File: src/rtl/pa_pkg.sv
// Shared types and default sizes for the PE-array operand feed path.
package pa_pkg;

  localparam int PA_SIZE_MAT   = 16;
  localparam int PA_WIDTH_DATA = 16;
  localparam int PA_BUS_W      = PA_SIZE_MAT * PA_WIDTH_DATA;

  typedef enum logic [1:0] {
    ST_IDLE  = 2'd0,
    ST_FEED  = 2'd1,
    ST_DRAIN = 2'd2
  } state_e;

  typedef struct packed {
    logic [PA_BUS_W-1:0] h;
    logic [PA_BUS_W-1:0] v;
  } pair_t;

endpackage

File: src/rtl/pa_pair_fifo.sv
// Operand-pair FIFO; a push is accepted when full only if a pop frees the head slot in the same cycle.
module pa_pair_fifo
  import pa_pkg::*;
#(
  parameter int FIFO_DEPTH = 4
) (
  input  logic                          clk_pe,
  input  logic                          rst_n,
  input  logic                          i_push,
  input  logic                          i_pop,
  input  pair_t                         i_data,
  output pair_t                         o_head,
  output logic                          o_full,
  output logic                          o_empty,
  output logic [$clog2(FIFO_DEPTH):0]   o_level
);

  localparam int               W_PTR    = $clog2(FIFO_DEPTH);
  localparam logic [W_PTR:0]   LVL_FULL = (W_PTR + 1)'(FIFO_DEPTH);

  pair_t              r_mem [FIFO_DEPTH];
  logic [W_PTR-1:0]   r_wr_ptr;
  logic [W_PTR-1:0]   r_rd_ptr;
  logic [W_PTR:0]     r_level;
  logic               w_push_ok;
  logic               w_pop_ok;

  assign o_full    = (r_level == LVL_FULL);
  assign o_empty   = (r_level == '0);
  assign w_pop_ok  = i_pop && !o_empty;
  assign w_push_ok = i_push && (!o_full || w_pop_ok);
  assign o_head    = r_mem[r_rd_ptr];
  assign o_level   = r_level;

  // NOTE: storage has no reset; pointers and level decide which entries are valid.
  always_ff @(posedge clk_pe) begin
    if (w_push_ok) r_mem[r_wr_ptr] <= i_data;
  end

  // NOTE: sequential state uses non-blocking assignments so every register samples pre-edge values.
  always_ff @(posedge clk_pe) begin
    if (!rst_n) begin
      r_wr_ptr <= '0;
      r_rd_ptr <= '0;
      r_level  <= '0;
    end else begin
      if (w_push_ok) r_wr_ptr <= r_wr_ptr + 1'b1;
      if (w_pop_ok)  r_rd_ptr <= r_rd_ptr + 1'b1;
      case ({w_push_ok, w_pop_ok})
        2'b10:   r_level <= r_level + 1'b1;
        2'b01:   r_level <= r_level - 1'b1;
        default: r_level <= r_level;
      endcase
    end
  end

endmodule

File: src/rtl/pa_feed_sched.sv
// Pairs incoming row beats into H/V operands, queues them, and feeds the PE array one tile at a time.
module pa_feed_sched
  import pa_pkg::*;
#(
  parameter int  SIZE_MAT   = PA_SIZE_MAT,
  parameter int  WIDTH_DATA = PA_WIDTH_DATA,
  parameter int  FIFO_DEPTH = 4,
  parameter int  N_RESULT   = 256,
  localparam int BUS_W      = SIZE_MAT * WIDTH_DATA
) (
  input  logic                        clk_pe,
  input  logic                        rst_n,
  input  logic                        in_valid_i,
  input  logic [BUS_W-1:0]            in_data_i,
  input  logic                        pa_read_en_i,
  input  logic                        pa_result_valid_i,
  output logic                        pa_data_rdy_o,
  output logic [BUS_W-1:0]            pa_h_bus_o,
  output logic [BUS_W-1:0]            pa_v_bus_o,
  output logic                        tile_done_o,
  output logic                        busy_o,
  output logic                        overflow_o,
  output logic [$clog2(FIFO_DEPTH):0] fifo_level_o,
  output logic [7:0]                  tile_cnt_o
);

  localparam int               W_POP    = $clog2(SIZE_MAT + 1);
  localparam int               W_RES    = $clog2(N_RESULT + 1);
  localparam logic [W_POP-1:0] POP_LAST = W_POP'(SIZE_MAT - 1);
  localparam logic [W_RES-1:0] RES_FULL = W_RES'(N_RESULT);

  state_e                      r_state;
  logic                        r_phase;
  logic [BUS_W-1:0]            r_h_hold;
  logic [W_POP-1:0]            r_pop_cnt;
  logic [W_RES-1:0]            r_res_cnt;
  logic [BUS_W-1:0]            r_h_bus;
  logic [BUS_W-1:0]            r_v_bus;
  logic                        r_tile_done;
  logic                        r_overflow;
  logic [7:0]                  r_tile_cnt;

  logic                        w_push;
  logic                        w_pop;
  logic                        w_full;
  logic                        w_empty;
  logic                        w_last_pop;
  logic                        w_finish;
  logic [W_RES-1:0]            w_res_next;
  logic [$clog2(FIFO_DEPTH):0] w_level;
  pair_t                       w_push_pair;
  pair_t                       w_head;

  assign w_push      = in_valid_i && r_phase;
  assign w_push_pair = '{h: r_h_hold, v: in_data_i};

  assign pa_data_rdy_o = (r_state == ST_FEED) && !w_empty;
  assign w_pop         = pa_read_en_i && pa_data_rdy_o;
  assign w_last_pop    = w_pop && (r_pop_cnt == POP_LAST);

  // NOTE: always_comb outputs get a default first so no path can infer a latch.
  always_comb begin
    w_res_next = r_res_cnt;
    if ((r_state != ST_IDLE) && pa_result_valid_i && (r_res_cnt != RES_FULL))
      w_res_next = r_res_cnt + 1'b1;
  end

  // A tile closes from DRAIN, or straight from FEED when the last pop meets the final result.
  assign w_finish = (w_res_next == RES_FULL) &&
                    (((r_state == ST_FEED) && w_last_pop) || (r_state == ST_DRAIN));

  pa_pair_fifo #(
    .FIFO_DEPTH (FIFO_DEPTH)
  ) u_fifo (
    .clk_pe  (clk_pe),
    .rst_n   (rst_n),
    .i_push  (w_push),
    .i_pop   (w_pop),
    .i_data  (w_push_pair),
    .o_head  (w_head),
    .o_full  (w_full),
    .o_empty (w_empty),
    .o_level (w_level)
  );

  always_ff @(posedge clk_pe) begin
    if (!rst_n) begin
      r_state     <= ST_IDLE;
      r_phase     <= 1'b0;
      r_h_hold    <= '0;
      r_pop_cnt   <= '0;
      r_res_cnt   <= '0;
      r_h_bus     <= '0;
      r_v_bus     <= '0;
      r_tile_done <= 1'b0;
      r_overflow  <= 1'b0;
      r_tile_cnt  <= '0;
    end else begin
      r_tile_done <= 1'b0;
      r_res_cnt   <= w_res_next;

      if (in_valid_i) begin
        r_phase <= !r_phase;
        if (!r_phase) r_h_hold <= in_data_i;
      end

      if (w_push && w_full && !w_pop) r_overflow <= 1'b1;

      if (w_pop) begin
        r_h_bus   <= w_head.h;
        r_v_bus   <= w_head.v;
        r_pop_cnt <= r_pop_cnt + 1'b1;
      end

      case (r_state)
        ST_IDLE:  if (!w_empty)   r_state <= ST_FEED;
        ST_FEED:  if (w_last_pop) r_state <= ST_DRAIN;
        ST_DRAIN: r_state <= ST_DRAIN;
        default:  r_state <= ST_IDLE;
      endcase

      if (w_finish) begin
        r_state     <= ST_IDLE;
        r_tile_done <= 1'b1;
        r_tile_cnt  <= r_tile_cnt + 1'b1;
        r_pop_cnt   <= '0;
        r_res_cnt   <= '0;
      end
    end
  end

  assign pa_h_bus_o   = r_h_bus;
  assign pa_v_bus_o   = r_v_bus;
  assign tile_done_o  = r_tile_done;
  assign busy_o       = (r_state != ST_IDLE);
  assign overflow_o   = r_overflow;
  assign fifo_level_o = w_level;
  assign tile_cnt_o   = r_tile_cnt;

endmodule
File: config.mk
export PLATFORM = ihp-sg13g2
export DESIGN_NAME = pa_feed_sched
export DESIGN_NICKNAME = d
export VERILOG_FILES = /design/src/rtl/pa_pkg.sv /design/src/rtl/pa_pair_fifo.sv /design/src/rtl/pa_feed_sched.sv
export SDC_FILE = /design/constraint.sdc
export NUM_CORES = 2
export LEC_CHECK = 0
export ABC_AREA = 1
export BUFFER_PORTS_ARGS = -buffer_cell sg13g2_buf_2
export CORE_MARGIN = 30
export CORE_UTILIZATION = 41
export CTS_BUF_LIST = sg13g2_buf_8 sg13g2_buf_16
export DETAILED_ROUTE_END_ITERATION = 16
export GPL_ROUTABILITY_DRIVEN = 1
export GPL_TIMING_DRIVEN = 1
export SYNTH_ARGS = -nofsm -noshare
export SYNTH_HDL_FRONTEND = slang
export SYNTH_HIERARCHICAL = 1
export SYNTH_SLANG_ARGS = --single-unit
export TNS_END_PERCENT = 5
File: constraint.sdc
create_clock -name clk_pe -period 1.8 [get_ports clk_pe]
set_input_delay 0 -clock clk_pe [delete_from_list [all_inputs] [get_ports clk_pe]]
set_output_delay 0 -clock clk_pe [all_outputs]
set_load 0.05 [all_outputs]
==> metrics.md <==
| Metric | Value |
|---|---|
| Via density | 5.50 |
| Relative slew margins | 76.0% |
| Metal4 GRT Util | 0.183% |
| Cell-internal power | 135 mW |
| Worst-Margin Slew | 0.602 ns |
| Later-pin clock latency in the skew report | 0.52 ns |
| Switching power total | 27.9 mW |
| Most Crowded Layer GR | Metal2 |
| Layout area overhead | 29.6% |
| Tcrit/Tclk final | 97.4% |
| CTS tree | done |
| Initial DRT Pass Iterations | 5 |
| Worst setup margin | 0.0465 ns |
| Crit. End Element | flop |
| Routed wire length | 533 mm |
| Via count | 106,000 |
| Root Buffer Master | buf_16 |
| Crit path launch type | flop |
| Post-route ant nets | 0 |
| DR iter-0 viols | 5,405 |
| GRT Total Usage | 9.81% |
| Die extent in y | 817 um |
| Synth cell types | 27 |
| Die X-Extent | 817 um |
| Comb power frac | 6.6% |
| Req. time, crit path | 2.17 ns |
| Failing checks | fanout limit |
| Drc violations | 0 |
| Clock slew seen by the registers of the worst setup and hold paths | 0.03 ns |
| Starting Density | 41.1% |
| Skew final | 0.0349 ns |
| DIE AREA | 668,000 sq um |
| Clk sinks | 2,852 |
| Synthesis warning total | 4 |
| Setup CP Type | reg -> reg |
| Core Region | 572,000 sq um |
| Minimum clock period | 1.75 ns |
| First-pass GRT wire length | 789 mm |
| Post-route cell area | 305,000 sq um |
| Post-place setup slack | -0.542 ns |
| Part of the power in registers | 59.0% |
| Rows | 200 |
| GRT Metal2 Usage | 22.9% |
| DP Area | 271,000 sq um |
| Final Setup Violations | 0 |
| Num CTS Buffers | 426 |
| Mapped Avg Cell Area | 17.3 sq um |
| Detailed placement HPWL | 412 mm |
| Maximum vdd drop | 0.0492 V |
| FF-to-FF setup slack | 0.05 ns |
| Switching Fraction | 17.2% |
| Cell Area, Synth | 235,000 sq um |
| Final Hold Viols | 0 |
| Wire length per cell | 27.6 um |
| RD Place Congestion | 0.550 |
| Final max-slew violation count | 0 |
| Port buffer count | 787 |
| GRT Metal3 Usage | 16.7% |
| Worst EP arrival | 2.12 ns |
| Final #Nets | 19,600 |
| Share of layout cells above drive strength 1 | 14.0% |
| Outcome | finished with violations |
| Post-Synthesis Cells | 13,600 |
| MaxCap Viol Count | 0 |
| Max-fanout violation count | 4 |
| Vias in the first global route | 109,000 |
| Largest net degree at the start of global routing | 17 |
| Unrepaired setup endpoints after global routing | true |
| Final core occ | 53.3% |
| Leak pwr | 18,800 nW |
| Critical path fanouts, max | 8 |
| CTS max path bufs | 4 |
| HP Class | in -> reg |
| Register area share after synthesis | 59.4% |
| Power per cell area | 534 nW/um^2 |
| IO Count | 788 |
| H-tree Lvls | 6 |
| Total gr overflow | 0 |
| Fmax | 0.570 GHz |
| # Taps | 0 |
| Synth Register Bits | 2,852 |
| Clock power share | 34.3% |
| Initial antenna violation count | 9 |
| Fill count | 31,100 |
[cells in the final DEF (no fill, tap or decap), drive strengths merged]
| cell | count |
|---|---|
| a21o | 1 |
| a21oi | 2311 |
| a22oi | 512 |
| and2 | 1 |
| antennanp | 2 |
| buf | 3387 |
| dfrbpq | 2852 |
| dlygate4sd3 | 567 |
| inv | 1315 |
| nand2 | 2608 |
| nand2b | 4 |
| nand3 | 25 |
| nand4 | 11 |
| nor2 | 545 |
| nor2b | 9 |
| nor3 | 16 |
| o21ai | 2305 |
| tiehi | 2852 |
| xnor2 | 6 |
| xor2 | 4 |
[path summary, 6_finish.rpt]
| path | cells after the start | end | startpoint |
|---|---|---|---|
| worst max-delay path | 18 | u_fifo/r_mem[1][186] | u_fifo/o_level[0] |
| worst min-delay path | 6 | overflow_o | pa_read_en_i |
| worst max register to register | 18 | u_fifo/r_mem[1][186] | u_fifo/o_level[0] |
| worst min register to register | 2 | pa_h_bus_o[75] | pa_h_bus_o[75] |
[power by group through the flow]
stage          clock (mW)  combinational [mW]  sequential (mW)
2_1_floorplan           0                6.37             96.2
5_1_grt              58.4                12.0             96.4
4_1_cts              56.2                10.5             96.0
3_5_place_dp            0                9.63             96.7
6_report             55.9                10.7             96.1
3_3_place_gp            0                9.40             96.6
[synth_stat cells (all sizes together)]
master	n	area, sq um
nand2b	4	36.3
and2	1	9.07
a22oi	512	5550
xnor2	6	87.1
a21o	1	12.7
nor2	545	4000
nor3	16	174
dfrbpq	2852	140000
a21oi	2311	21000
o21ai	2305	20900
inv	1314	7160
nand2	2608	20100
buf	1109	15900
tiehi	2	14.5
nor2b	9	88.9
nand4	11	120
nand3	25	227
xor2	4	58.1
[logic make-up after synthesis]
family	share of synthesized area, %
flip-flops	59.4
XOR/XNOR	0.0617
AO/OA/AOI/OAI	20.2
buffers and inverters	9.82
other	0.00617
AND/OR/NAND/NOR	10.5
[metal layers]
metal / vias up / wire (um)
Metal1: 56200 / -
Metal2: 48300 / 276000
Metal5: - / 83
Metal4: 11 / 12400
Metal3: 1744 / 245000
[worst max-delay path: stages, from the launching register on]
cell	delay (ns)
dfrbpq_2	0.18
nor2_2	0.05
nand2_2	0.04
inv_2	0.04
nor3_2	0.11
nand2_2	0.12
inv_8	0.04
inv_4	0.02
nand3_1	0.05
nand2_2	0.10
nor2_2	0.10
nand2_2	0.13
buf_4	0.11
buf_8	0.09
buf_8	0.09
buf_8	0.08
buf_8	0.09
buf_8	0.08
o21ai_1	0.09
[what timing repair did]
item                                   in CTS  in global routing
endpoints found under the hold margin    1383                  0
pin swaps                                   6                 28
resized for setup                          88                338
hold buffers                              567                  0
setup endpoints to repair                 977               1844
setup buffers                              21                 51
[state kept, by name (all words and copies together) (netlist names), named ones only]
signal and count:
r_pop_cnt 5, r_state 2, u_fifo/r_mem 2048, u_fifo/o_level 3
r_h_hold 256, u_fifo/r_rd_ptr 2, tile_done_o 1, r_res_cnt 9
r_phase 1, u_fifo/r_wr_ptr 2, pa_h_bus_o 256, tile_cnt_o 8
pa_v_bus_o 256, overflow_o 1
[per-stage QoR]
stage | hold WS (ns) | setup TNS, ns | cells | power, mW
after floorplan | 0.0858 | -476.75 | 16500 | 103
after global placement | 0.171 | -46.85 | 18200 | 106
after detailed placement | 0.180 | -86.08 | 18200 | 106
after CTS | 0.00330 | -0.0451 | 19300 | 163
after global routing | 0.0391 | -33.09 | 19300 | 167
final | 0.182 | 0 | 19300 | 163
[area by class of cell]
| class | count | area [sq um] | area share (%) |
|---|---|---|---|
| inverters | 1314 | 7190 | 2.36 |
| diodes | 2 | 10.9 | 0.00357 |
| tie cells | 2852 | 20700 | 6.79 |
| multi-input cells | 8358 | 72500 | 23.8 |
| flip-flops and latches | 2852 | 140000 | 45.8 |
| clock buffers | 453 | 20500 | 6.74 |
| repair buffers | 3501 | 44200 | 14.5 |
| clock inverters | 1 | 10.9 | 0.00357 |
Power figures use the tool's default switching activity.
